===== config.mk =====
export PLATFORM = ihp-sg13g2
export DESIGN_NAME = wgt_gamma_core
export DESIGN_NICKNAME = d
export VERILOG_FILES = /design/src/rtl/wgt_gamma_core.sv
export SDC_FILE = /design/constraint.sdc
export NUM_CORES = 1
export LEC_CHECK = 0
export ABC_AREA = 1
export BUFFER_PORTS_ARGS = -buffer_cell sg13g2_buf_2
export CAP_MARGIN = 20
export CORE_AREA = 22 22 85 88
export CTS_BUF_LIST = sg13g2_buf_16
export DETAILED_ROUTE_END_ITERATION = 16
export DIE_AREA = 0 0 107 110
export GPL_ROUTABILITY_DRIVEN = 0
export GPL_TIMING_DRIVEN = 0
export MAX_ROUTING_LAYER = Metal4
export SLEW_MARGIN = 20
export SYNTH_ARGS = -nofsm -noshare
export SYNTH_HDL_FRONTEND = slang
export SYNTH_SLANG_ARGS = --single-unit

===== constraint.sdc =====
create_clock -name clk -period 0.8 [get_ports clk]
set_input_delay 0.16 -clock clk [delete_from_list [all_inputs] [get_ports clk]]
set_output_delay 0.16 -clock clk [all_outputs]
set_load 0.01 [all_outputs]

===== src/rtl/wgt_gamma_core.sv =====
// Weight-generation core: GF(2^5) constant multiplier plus two 5-input LUT
// weight functions, with enable-gated output registers.
module wgt_gamma_core #(
    parameter logic [4:0]  GAMMA    = 5'd12,
    parameter logic [5:0]  POLY     = 6'b111011,
    parameter logic [31:0] WGT1_LUT = 32'hE8D46A35,
    parameter logic [31:0] WGT2_LUT = 32'h1B7C93AD
) (
    input  logic       clk,
    input  logic       rst,
    input  logic       en,
    input  logic [4:0] gamma_x,
    output logic [4:0] gamma_y,
    input  logic [4:0] wgt1_addr,
    output logic       wgt1_5o,
    input  logic [4:0] wgt2_addr,
    output logic       wgt2_5o,
    output logic [4:0] gamma_y_q,
    output logic       wgt1_q,
    output logic       wgt2_q
);

    logic [8:0] prod;
    logic [4:0] gamma_y_d;
    logic       wgt1_d;
    logic       wgt2_d;

    // Carry-less product, then fold bits 8..5 back with the reduction polynomial.
    always_comb begin
        prod = '0;
        for (int i = 0; i < 5; i++) begin
            if (GAMMA[i]) prod = prod ^ ({4'b0, gamma_x} << i);
        end
        for (int k = 8; k >= 5; k--) begin
            if (prod[k]) prod = prod ^ ({3'b0, POLY} << (k - 5));
        end
        gamma_y = prod[4:0];
    end

    assign wgt1_5o = WGT1_LUT[wgt1_addr];
    assign wgt2_5o = WGT2_LUT[wgt2_addr];

    always_comb begin
        gamma_y_d = gamma_y_q;
        wgt1_d    = wgt1_q;
        wgt2_d    = wgt2_q;
        if (en) begin
            gamma_y_d = gamma_y;
            wgt1_d    = wgt1_5o;
            wgt2_d    = wgt2_5o;
        end
    end

    always_ff @(posedge clk) begin
        if (rst) begin
            gamma_y_q <= '0;
            wgt1_q    <= 1'b0;
            wgt2_q    <= 1'b0;
        end else begin
            gamma_y_q <= gamma_y_d;
            wgt1_q    <= wgt1_d;
            wgt2_q    <= wgt2_d;
        end
    end

endmodule


Yosys cells after proc, flatten, opt, wreduce, memory -nomap -nowiden
Memories as Yosys holds them, arrays and structs flattened. Cells that the tools add are included.

Bits in registers: 7. Bits in read-only memories: 64. Output and inout port bits: 14. Memories kept: 2.

Memory list: (no name shown) (depth 32, bits a word 1, read ports 1, clocked after Yosys merged registers in 0, write ports 0, RTL line 41) `assign wgt2_5o = WGT2_LUT[wgt2_addr];`; (no name shown) (depth 32, bits a word 1, read ports 1, clocked after Yosys merged registers in 0, write ports 0, RTL line 40) `assign wgt1_5o = WGT1_LUT[wgt1_addr];`.

Order comparisons: 2. Multiplexer cells: 6. Bitwise operators: 5.

Operators with widths (number): $not 4->4 (4); $lt 5x6->1 const B (2); $mux 8 (1); $xor 7x8->8 (1); $mux 7 (1); $mux 6 (1); $mux 5 (1); $mux 1 (2).

Depth between registers and ports, before layout
Gate-level depths: netlist of run 1.

Depth after elaboration: 9. Gate-level depth with buffers: 6. Mapped depth without buffers: 6.

Worst setup path after synthesis of run 1
Ideal clock, no wire load.

Kind: in2out. Start: input gamma_x[4]. End: output gamma_y[1]. Data arrival time: 0.510 ns. Required time: 0.640 ns. Slack: 0.130 ns. Stages: 3. Buffers on the path: 0. Cell sequence: xnor2_1 xor2_1 inv_1.

Longest elaborated chain between the ends: 8. Elaborated cells on any way between the ends: 9.

RTL lines: start: declaration (RTL line 12) `input logic [4:0] gamma_x,`; $xor 7x8->8 * (RTL line 32) `if (GAMMA[i]) prod = prod ^ ({4'b0, gamma_x} << i);`; $not 4->4 (no source line); $mux 8 * (RTL line 35) `if (prod[k]) prod = prod ^ ({3'b0, POLY} << (k - 5));`; $not 4->4 (no source line); $mux 7 * (RTL line 35); $mux 6 * (RTL line 35); $not 4->4 (no source line); $mux 5 * (RTL line 35); end: declaration (RTL line 13) `output logic [4:0] gamma_y,`.

Mark *: on every way between the ends. The rest lies on a longest branch, timed or not.

Worst setup path in the final report of run 1
Start: input gamma_x[4]. End: output gamma_y[2].

Longest elaborated chain between the ends: 7. Elaborated cells on any way between the ends: 8.

RTL lines (RTL line): $xor 7x8->8 * (32); $not 4->4 (no source line); $mux 8 * (35); $mux 7 * (35); $not 4->4 (no source line) / $mux 7 (equally long branches); $mux 6 * (35); $mux 5 * (35).

Marks and branches as above.

==> qor.csv, run 1 <==
metric,value,unit
status,"finished, violations left",
failing checks,negative setup slack,
P_leak,166,nW
# rows,17,
dpl cells,107,
most common library cells after synthesis,"inv_1 (13), nand2_1 (10), a21oi_1 (9), o21ai_1 (9)",
"Hold Vio Cnt, Final",0,
Die Ht,110,um
die area,0.0118,mm^2
first-pass GRT wire length,3650,um
worst hold slack,0.280,ns
Filler cells,276,
vias in the first global route,580,
max-fanout violation count,0,
final WL,2520,um
setup slack after layout,-0.0318,ns
1st-iter DRT viols,27,
Max VDD drop,6.52,mV
CP Class,in -> out,
largest cells by area after synthesis,"dfrbpq_1 (39%), a21oi_1 (9.4%), o21ai_1 (9.4%)",
WL Metal4,5,um
synthesized instance count,69,
unrepaired setup endpoints after global routing,true,
Yosys top cell area share,39.5,%
Combinational Power Share,18.2,%
Vias per Instance,4.53,
"Seq/Total Area, Yosys",39.5,%
total CTS buffers,3,
post-layout minimum cycle time,0.832,ns
hold buffers post-CTS,0,
initial antenna violation count,0,
Metal2 wire length,1380,um
FMAX,1200,MHz
Seq pwr share,35.2,%
residual DRC count,0,
Worst Skew,0,ns
wire per inst,21.3,um
Final Max Tran Viols,0,
drt first pass iters,4,
Max Cap Viol,0,
Synthesis Warnings,1,
Net Sw Frac,18.4,%
NetSw,0.271,mW
crit start category,primary input,
Reg area,343,um^2
port buffer count,31,
Critical Path Start,gamma_x[4],
Worst Setup End Kind,primary output,
clk sink count,7,
starting density of the core,21.5,%
footprint of the multi-input gates,446,um^2
P per Cell Area,954,mW/mm^2
grt total ovfl,0,
leading area contributor after synthesis,dfrbpq_1,
Unique masters post-synth,13,
TritonCTS clock tree,done,
Metal3 WL,1130,um
share of layout cells above drive strength 1,34.7,%
HP Class,in -> reg,
final instance count without filler cells,118,
Max Used Layer,Metal4,
CTS H-tree depth,1,
Yosys reg bits,7,
n_taps,0,
CTS max path bufs,2,
Post-Syn Area,869,um^2
largest net degree at the start of global routing,9,
Synth Flop Type,dfrbpq_1,
"worst slack, placed",-0.0873,ns
worst skew pair latency,0.12,ns
Antenna Nets Post-Route,0,
Final Core Density,38.2,%
Finish-stage setup viols,3,
RR Startpoint,gamma_y_q[1]$_SDFFE_PP0P_,
area grow syn2layout,77.5,%
NumNets Final,137,
Critical Path AT,0.67,ns
Core ar.,0.00404,mm^2
CTS root buffer,buf_16,
hold_sp,en,
Detailed Place HPWL,2030,um
Avg Inst Size Synth,12.6,um^2
Vias,535,
Die Width,107,um
Setup TNS Final,-0.0533,ns
GRT Overall Usage,4.18,%
ANT cells,0,
Int Pwr,1.20,mW
"count leader, synth",inv_1,
clock-pin slew on the worst setup and hold paths,0.02,ns
final worst-path cycle share,104,%
Max-Slew Margin vs Limit,93.7,%
Least-Margin Pin Slew,0.157,ns
required time of the critical path,0.64,ns
CP Max Fanout,3,
I/O pin count,32,
clock power share,46.7,%
sequential cells by signal, summed over array words and instances, names as in the netlist:
signal	cells
gamma_y_q	5
wgt1_q	1
wgt2_q	1
what timing repair did:
item / CTS / global route
resized for setup: 2 / 12
setup buffers: 6 / 2
pin swaps: 5 / 9
setup endpoints to repair: 5 / 7
stage by stage:
step                      total power [mW]  area [um^2]
after floorplan                      0.619          913
after global placement               0.730         1190
after detailed placement             0.737         1200
after CTS                             1.45         1420
after global routing                  1.53         1540
final                                 1.47         1540
area by class of cell:
cell class	instances	share of cell area, %
repair buffers	39	30.6
multi-input cells	47	28.9
flip-flops and latches	7	22.2
clock buffers	3	8.82
inverters	13	5.18
tie cells	7	3.29
plain buffers	1	0.588
clock inverters	1	0.353
critical path: stages:
cell and delay, ns:
buf_8 0.05, xnor2_1 0.08, buf_2 0.11, xor2_1 0.14, inv_1 0.05, buf_2 0.08
cells by family (layout without fill, tap and decap cells):
kind of cell              after synthesis  count (layout)  share of synthesized area [%]
and+or+nand+nor                        21              21                           18.4
AOI/OAI and AO/OA                      18              18                           18.8
buffers and inverters                  14              57                           9.19
xor gates and xnor gates                8               8                           13.4
DFF                                     7               7                           39.5
other                                   1               7                          0.835
cells in the final DEF (no fill, tap or decap):
| cell type | count |
|---|---|
| dfrbpq_1 | 7 |
| a21oi_1 | 9 |
| nor3_1 | 1 |
| nand3_1 | 2 |
| nor2_1 | 7 |
| nor2b_1 | 1 |
| o21ai_1 | 9 |
| buf_16 | 5 |
| xnor2_1 | 5 |
| inv_1 | 11 |
| nand2_2 | 2 |
| nand2_1 | 8 |
| inv_4 | 1 |
| inv_2 | 2 |
| xor2_1 | 3 |
| buf_8 | 4 |
| buf_1 | 7 |
| buf_2 | 27 |
| tiehi | 7 |
power groups by stage:
| stage | clock network, mW | logic, mW | registers (mW) |
|---|---|---|---|
| after floorplan | 0 | 0.0944 | 0.525 |
| after global routing | 0.713 | 0.300 | 0.520 |
| after CTS | 0.697 | 0.241 | 0.517 |
| after detailed placement | 0 | 0.217 | 0.520 |
| final | 0.687 | 0.267 | 0.517 |
| after global placement | 0 | 0.210 | 0.520 |
final timing paths:
kind	end	slack [ns]	cells past startpoint
setup / recovery	gamma_y[2]	-0.03	6
setup reg to reg	gamma_y_q[1]$_SDFFE_PP0P_	0.36	2
hold reg to reg	wgt2_q$_SDFFE_PP0P_	0.32	2
hold / removal	gamma_y_q[3]$_SDFFE_PP0P_	0.28	3
metal layers:
layer | GRT usage, % | up-vias
Metal1 | - | 314
Metal2 | 7.19 | 219
Metal3 | 5.10 | 2
Metal4 | 0 | 0
Metal5 | - | -
No activity file was read; power rests on OpenSTA's default activity.
==> run 2, diff against run 1 <==
RECOVER_POWER = 50   (was unset)
==> qor.csv, run 2 (same netlist as run 1, synthesis figures left out) <==
metric,value,unit,change
clock power share,46.9,%,was 46.7%
1st-iter DRT viols,28,,was 27
"Hold Vio Cnt, Final",0,,unchanged
"commonest non-fill, non-tap cells in the layout","buf_2 (20), buf_1 (14), inv_1 (11)",,"was buf_2 (27), inv_1 (11), o21ai_1 (9), a21oi_1 (9), nand2_1 (8)"
post-layout minimum cycle time,0.835,ns,was 0.832 ns
Filler cells,275,,was 276
NumNets Final,137,,unchanged
max reg flops,5,,unchanged
total CTS buffers,3,,unchanged
TritonCTS clock tree,done,,unchanged
Crit path buffers/inverters,4,,unchanged
Max VDD drop,6.52,mV,about the same
clock-pin slew on the worst setup and hold paths,0.02,ns,about the same
CP Class,in -> out,,unchanged
Vias per Instance,4.58,,was 4.53
final WL,2500,um,was 2520 um
Finish-stage setup viols,3,,unchanged
Antenna Nets Post-Route,0,,unchanged
hold buffers post-CTS,0,,unchanged
FMAX,1200,MHz,about the same
share of layout cells above drive strength 1,28.8,%,was 34.7%
status,"finished, violations left",,unchanged
ANT cells,0,,unchanged
Final Core Density,37.9,%,was 38.2%
Worst Setup End Kind,primary output,,unchanged
Worst Skew,0,ns,unchanged
setup slack after layout,-0.0350,ns,was -0.0318 ns
Most Frequent Cell on Critical Path,buf_2,,unchanged
CP Max Fanout,3,,unchanged
Biggest register,gamma_y_q,,unchanged
NetSw,0.270,mW,was 0.271 mW
# rows,17,,unchanged
family with the most delay on the worst path,buffers and inverters,,unchanged
Power Total,1.46,mW,was 1.47 mW
grt total ovfl,0,,unchanged
residual DRC count,0,,unchanged
Int Pwr,1.19,mW,was 1.20 mW
footprint of the multi-input gates,446,um^2,unchanged
Setup TNS Final,-0.0549,ns,was -0.0533 ns
Reg2Reg Depth,2,,unchanged
first-pass GRT wire length,3650,um,unchanged
hold path cells,3,,unchanged
Core ar.,0.00404,mm^2,unchanged
initial antenna violation count,0,,unchanged
required time of the critical path,0.64,ns,about the same
Die Ht,110,um,unchanged
largest net degree at the start of global routing,9,,unchanged
Vias,541,,was 535
Reg area,343,um^2,unchanged
area grow syn2layout,76.0,%,was 77.5%
port buffer count,31,,unchanged
Max stage delay on crit path,0.15,ns,was 0.14 ns
Stages on worst setup path,6,,unchanged
die area,0.0118,mm^2,unchanged
max-fanout violation count,0,,unchanged
R2R Setup Slk,0.36,ns,about the same
drt first pass iters,4,,unchanged
Detailed Place HPWL,2030,um,unchanged
Largest regs,"gamma_y_q: 5 flops, wgt1_q: 1 flops, wgt2_q: 1 flops",,unchanged
Combinational Power Share,17.9,%,was 18.2%
HP Class,in -> reg,,unchanged
Net Sw Frac,18.4,%,about the same
Max-Slew Margin vs Limit,93.7,%,about the same
Die Width,107,um,unchanged
CTS root buffer,buf_16,,unchanged
"most common cell after layout, fill and taps aside",buf_2,,unchanged
unrepaired setup endpoints after global routing,true,,unchanged
clk sink count,7,,unchanged
vias in the first global route,580,,unchanged
ordered cell list for the critical path,buf_8 -> xnor2_1 -> buf_2 -> xor2_1 -> inv_1 -> buf_2,,unchanged
P per Cell Area,957,mW/mm^2,was 954 mW/mm^2
I/O pin count,32,,unchanged
P_leak,167,nW,was 166 nW
final worst-path cycle share,104,%,about the same
worst-path cell with the longest stage delay,xor2_1,,unchanged
failing checks,negative setup slack,,unchanged
Max Cap Viol,0,,unchanged
GRT Overall Usage,4.18,%,unchanged
CTS max path bufs,2,,unchanged
n_taps,0,,unchanged
wire per inst,21.2,um,was 21.3 um
crit start category,primary input,,unchanged
Final Max Tran Viols,0,,unchanged
worst skew pair latency,0.12,ns,about the same
starting density of the core,21.5,%,unchanged
Least-Margin Pin Slew,0.159,ns,was 0.157 ns
Critical Path AT,0.67,ns,about the same
CTS H-tree depth,1,,unchanged
Seq pwr share,35.3,%,was 35.2%
==> run 2: cell types whose count changed in the layout (fill, tap and decap cells not counted) <==
cell,delta
buf_1,+7
buf_2,-7
==> run 2: tightest hold or removal path, delay by kind of cell <==
kind / cells / cell delay (ns)
buffers and inverters: 1 / 0.08
AO/OA/AOI/OAI: 1 / 0.09
AND/OR/NAND/NOR: 1 / 0.04
==> run 2: metrics by stage <==
step	hold slack, ns	area (um^2)	setup WS [ns]	std cells
after floorplan	0.299	913	0.130	75
after global placement	0.312	1190	-0.0763	106
after detailed placement	0.316	1200	-0.0873	107
after CTS	0.275	1420	-0.0243	117
after global routing	0.306	1530	-0.0962	118
final	0.280	1530	-0.0350	118
==> run 2: worst paths after layout <==
check,to,from
worst max-delay path,gamma_y[2],gamma_x[4]
worst min-delay path,gamma_y_q[3]$_SDFFE_PP0P_,en
worst max register to register,gamma_y_q[1]$_SDFFE_PP0P_,gamma_y_q[1]$_SDFFE_PP0P_
worst min register to register,gamma_y_q[3]$_SDFFE_PP0P_,gamma_y_q[3]$_SDFFE_PP0P_
==> run 2: per-layer routing <==
metal / wire, um / GRT usage [%] / up-vias
Metal3: 1130 / 5.10 / 2
Metal1: - / - / 313
Metal4: 4 / 0 / 0
Metal2: 1370 / 7.19 / 226
Metal5: 0 / - / -
==> run 2: what timing repair did <==
action	in CTS	in global routing
gates resized for setup	2	12
pin swaps	5	9
setup endpoints to repair	5	7
endpoints found under the hold margin	0	0
setup buffers	6	2
==> run 2: power groups by stage <==
stage | Combinational, mW | Clock, mW | Sequential, mW
after global routing | 0.294 | 0.713 | 0.520
final | 0.262 | 0.686 | 0.517
after global placement | 0.210 | 0 | 0.520
after CTS | 0.241 | 0.697 | 0.517
after floorplan | 0.0944 | 0 | 0.525
after detailed placement | 0.217 | 0 | 0.520
==> run 2: final cells by class <==
type                    instances  share of cell area (%)
repair buffers                 39                    30.0
multi-input cells              47                    29.2
flip-flops and latches          7                    22.4
clock buffers                   3                    8.90
inverters                      13                    5.22
tie cells                       7                    3.32
plain buffers                   1                   0.593
clock inverters                 1                   0.356
==> run 3, diff against run 2 <==
SETUP_SLACK_MARGIN = 0.15   (was unset)
==> qor.csv, run 3 (same netlist as run 1, synthesis figures left out) <==
metric,value,unit,change
CTS H-tree depth,1,,unchanged
Metal2 Use GR,8.99,%,was 7.19%
final instance count without filler cells,125,,was 118
vias in the first global route,623,,was 580
Final Max Tran Viols,0,,unchanged
CTS max path bufs,2,,unchanged
Core ar.,0.00404,mm^2,unchanged
clock-pin slew on the worst setup and hold paths,0.02,ns,about the same
total CTS buffers,3,,unchanged
ANT cells,0,,unchanged
residual DRC count,0,,unchanged
"most common cell after layout, fill and taps aside",buf_1,,was buf_2
share of layout cells above drive strength 1,35.2,%,was 28.8%
Antenna Nets Post-Route,0,,unchanged
clk sink count,7,,unchanged
CTS root buffer,buf_16,,unchanged
starting density of the core,21.5,%,unchanged
Max stage delay on crit path,0.13,ns,was 0.15 ns
port buffer count,31,,unchanged
placed cell areas,0.00120,mm^2,unchanged
final worst-path cycle share,103,%,was 104%
Critical Path AT,0.66,ns,was 0.67 ns
grt total ovfl,0,,unchanged
Critical Path Start,gamma_x[3],,was gamma_x[4]
NumNets Final,144,,was 137
Reg2Reg Depth,2,,unchanged
Max Cap Viol,0,,unchanged
Worst Setup End Kind,primary output,,unchanged
RR Startpoint,gamma_y_q[4]$_SDFFE_PP0P_,,was gamma_y_q[1]$_SDFFE_PP0P_
Largest regs,"gamma_y_q: 5 flops, wgt1_q: 1 flops, wgt2_q: 1 flops",,unchanged
Filler cells,252,,was 275
CP Max Fanout,3,,unchanged
Metal4 usage,0,%,unchanged
"Hold Vio Cnt, Final",0,,unchanged
post-layout minimum cycle time,0.823,ns,was 0.835 ns
GRT Overall Usage,4.78,%,was 4.18%
worst-path cell with the longest stage delay,xor2_1,,unchanged
P_leak,156,nW,was 167 nW
largest net degree at the start of global routing,9,,unchanged
max reg flops,5,,unchanged
status,"finished, violations left",,unchanged
Max VDD drop,2.73,mV,was 6.52 mV
failing checks,negative setup slack,,unchanged
# rows,17,,unchanged
Vias per Instance,4.63,,was 4.58
TritonCTS clock tree,done,,unchanged
drt first pass iters,4,,unchanged
CP endpoint,gamma_y[2],,unchanged
n_taps,0,,unchanged
Power Total,1.55,mW,was 1.46 mW
Setup TNS Final,-0.0572,ns,was -0.0549 ns
HP Class,in -> reg,,unchanged
dpl cells,107,,unchanged
Max-Slew Margin vs Limit,93.8,%,was 93.7%
GR Layer Usage Metal3,5.22,%,was 5.10%
"commonest non-fill, non-tap cells in the layout","buf_1 (18), buf_2 (17), inv_1 (11)",,"was buf_2 (20), buf_1 (14), inv_1 (11)"
Worst Skew,0,ns,unchanged
Die Width,107,um,unchanged
ordered cell list for the critical path,buf_8 -> xnor2_1 -> buf_2 -> xor2_1 -> inv_1 -> buf_2,,unchanged
Reg2Reg Capture Point,gamma_y_q[4]$_SDFFE_PP0P_,,was gamma_y_q[1]$_SDFFE_PP0P_
CP Class,in -> out,,unchanged
first-pass GRT wire length,4310,um,was 3650 um
R2R Setup Slk,0.35,ns,was 0.36 ns
I/O pin count,32,,unchanged
P per Cell Area,850,mW/mm^2,was 957 mW/mm^2
Vias,579,,was 541
required time of the critical path,0.64,ns,about the same
wire per inst,22.9,um,was 21.2 um
initial antenna violation count,0,,unchanged
max-fanout violation count,0,,unchanged
worst skew pair latency,0.12,ns,about the same
area grow syn2layout,110,%,was 76.0%
Finish-stage setup viols,4,,was 3
design area,0.00183,mm^2,was 0.00153 mm^2
Most Frequent Cell on Critical Path,buf_2,,unchanged
Least-Margin Pin Slew,0.155,ns,was 0.159 ns
die area,0.0118,mm^2,unchanged
setup slack after layout,-0.0227,ns,was -0.0350 ns
busiest layer in global routing,Metal2,,unchanged
final WL,2860,um,was 2500 um
crit start category,primary input,,unchanged
Detailed Place HPWL,2060,um,was 2030 um
1st-iter DRT viols,28,,unchanged
hold buffers post-CTS,0,,unchanged
Biggest register,gamma_y_q,,unchanged
Die Ht,110,um,unchanged
unrepaired setup endpoints after global routing,true,,unchanged
FMAX,1220,MHz,was 1200 MHz
## run 3: cell count changes in the layout (fill, tap and decap cells not counted), sizes merged
cell / delta
buf: +7
## run 3: layout make-up
cell class                 instances  area [um^2]  area share, %
clock inverter                     1         5.44          0.298
sequential                         7          343           18.8
multi-input combinational         47          479           26.2
tie                                7         50.8           2.78
timing repair buffer              46          711           39.0
inverter                          13         90.7           4.97
clock buffer                       3          136           7.46
buffer                             1         9.07          0.497
## run 3: power breakdown
part	internal, mW	switching [mW]
Combinational	0.199	0.143
Sequential	0.508	0.00845
Clock	0.548	0.144
Total	1.26	0.295
## run 3: per-layer routing
layer | part of all wire, % | wire length, um
Metal2 | 59 | 1690
Metal3 | 41 | 1170
Metal4 | 0.28 | 8
Metal5 | 0 | 0
## run 3: timing repair
action | 4_1_cts | 5_1_grt
setup buffers | 13 | 1
hold endpoints to repair | 0 | 0
resized for setup | 28 | 9
pin swaps | 15 | 9
endpoints found under the setup margin | 10 | 13
## run 3: how the worst min path moves through the flow
stage | from | to | slack [ns] | cells past startpoint
floorplan | en | wgt1_q$_SDFFE_PP0P_ | 0.30 | 2
global placement | gamma_y_q[2]$_SDFFE_PP0P_ | gamma_y_q[2]$_SDFFE_PP0P_ | 0.31 | 2
detailed placement | gamma_y_q[2]$_SDFFE_PP0P_ | gamma_y_q[2]$_SDFFE_PP0P_ | 0.32 | 2
CTS | en | wgt1_q$_SDFFE_PP0P_ | 0.28 | 3
global route | gamma_x[2] | gamma_y_q[0]$_SDFFE_PP0P_ | 0.31 | 3
finish | gamma_x[2] | gamma_y_q[0]$_SDFFE_PP0P_ | 0.27 | 3
## run 3: through the flow
| step | setup WS (ns) | util (%) | hold slack, ns |
|---|---|---|---|
| final | -0.0227 | 45.2 | 0.274 |
| after global routing | -0.0793 | 45.2 | 0.309 |
| after CTS | -0.0293 | 43.7 | 0.276 |
| after detailed placement | -0.0964 | 29.7 | 0.323 |
| after global placement | -0.0763 | 29.5 | 0.312 |
| after floorplan | 0.130 | - | 0.299 |
## run 3: worst max-delay path, delay by kind of cell
kind                      cells  cell delay (ns)
xor gates and xnor gates      2             0.21
buffers and inverters         4             0.29
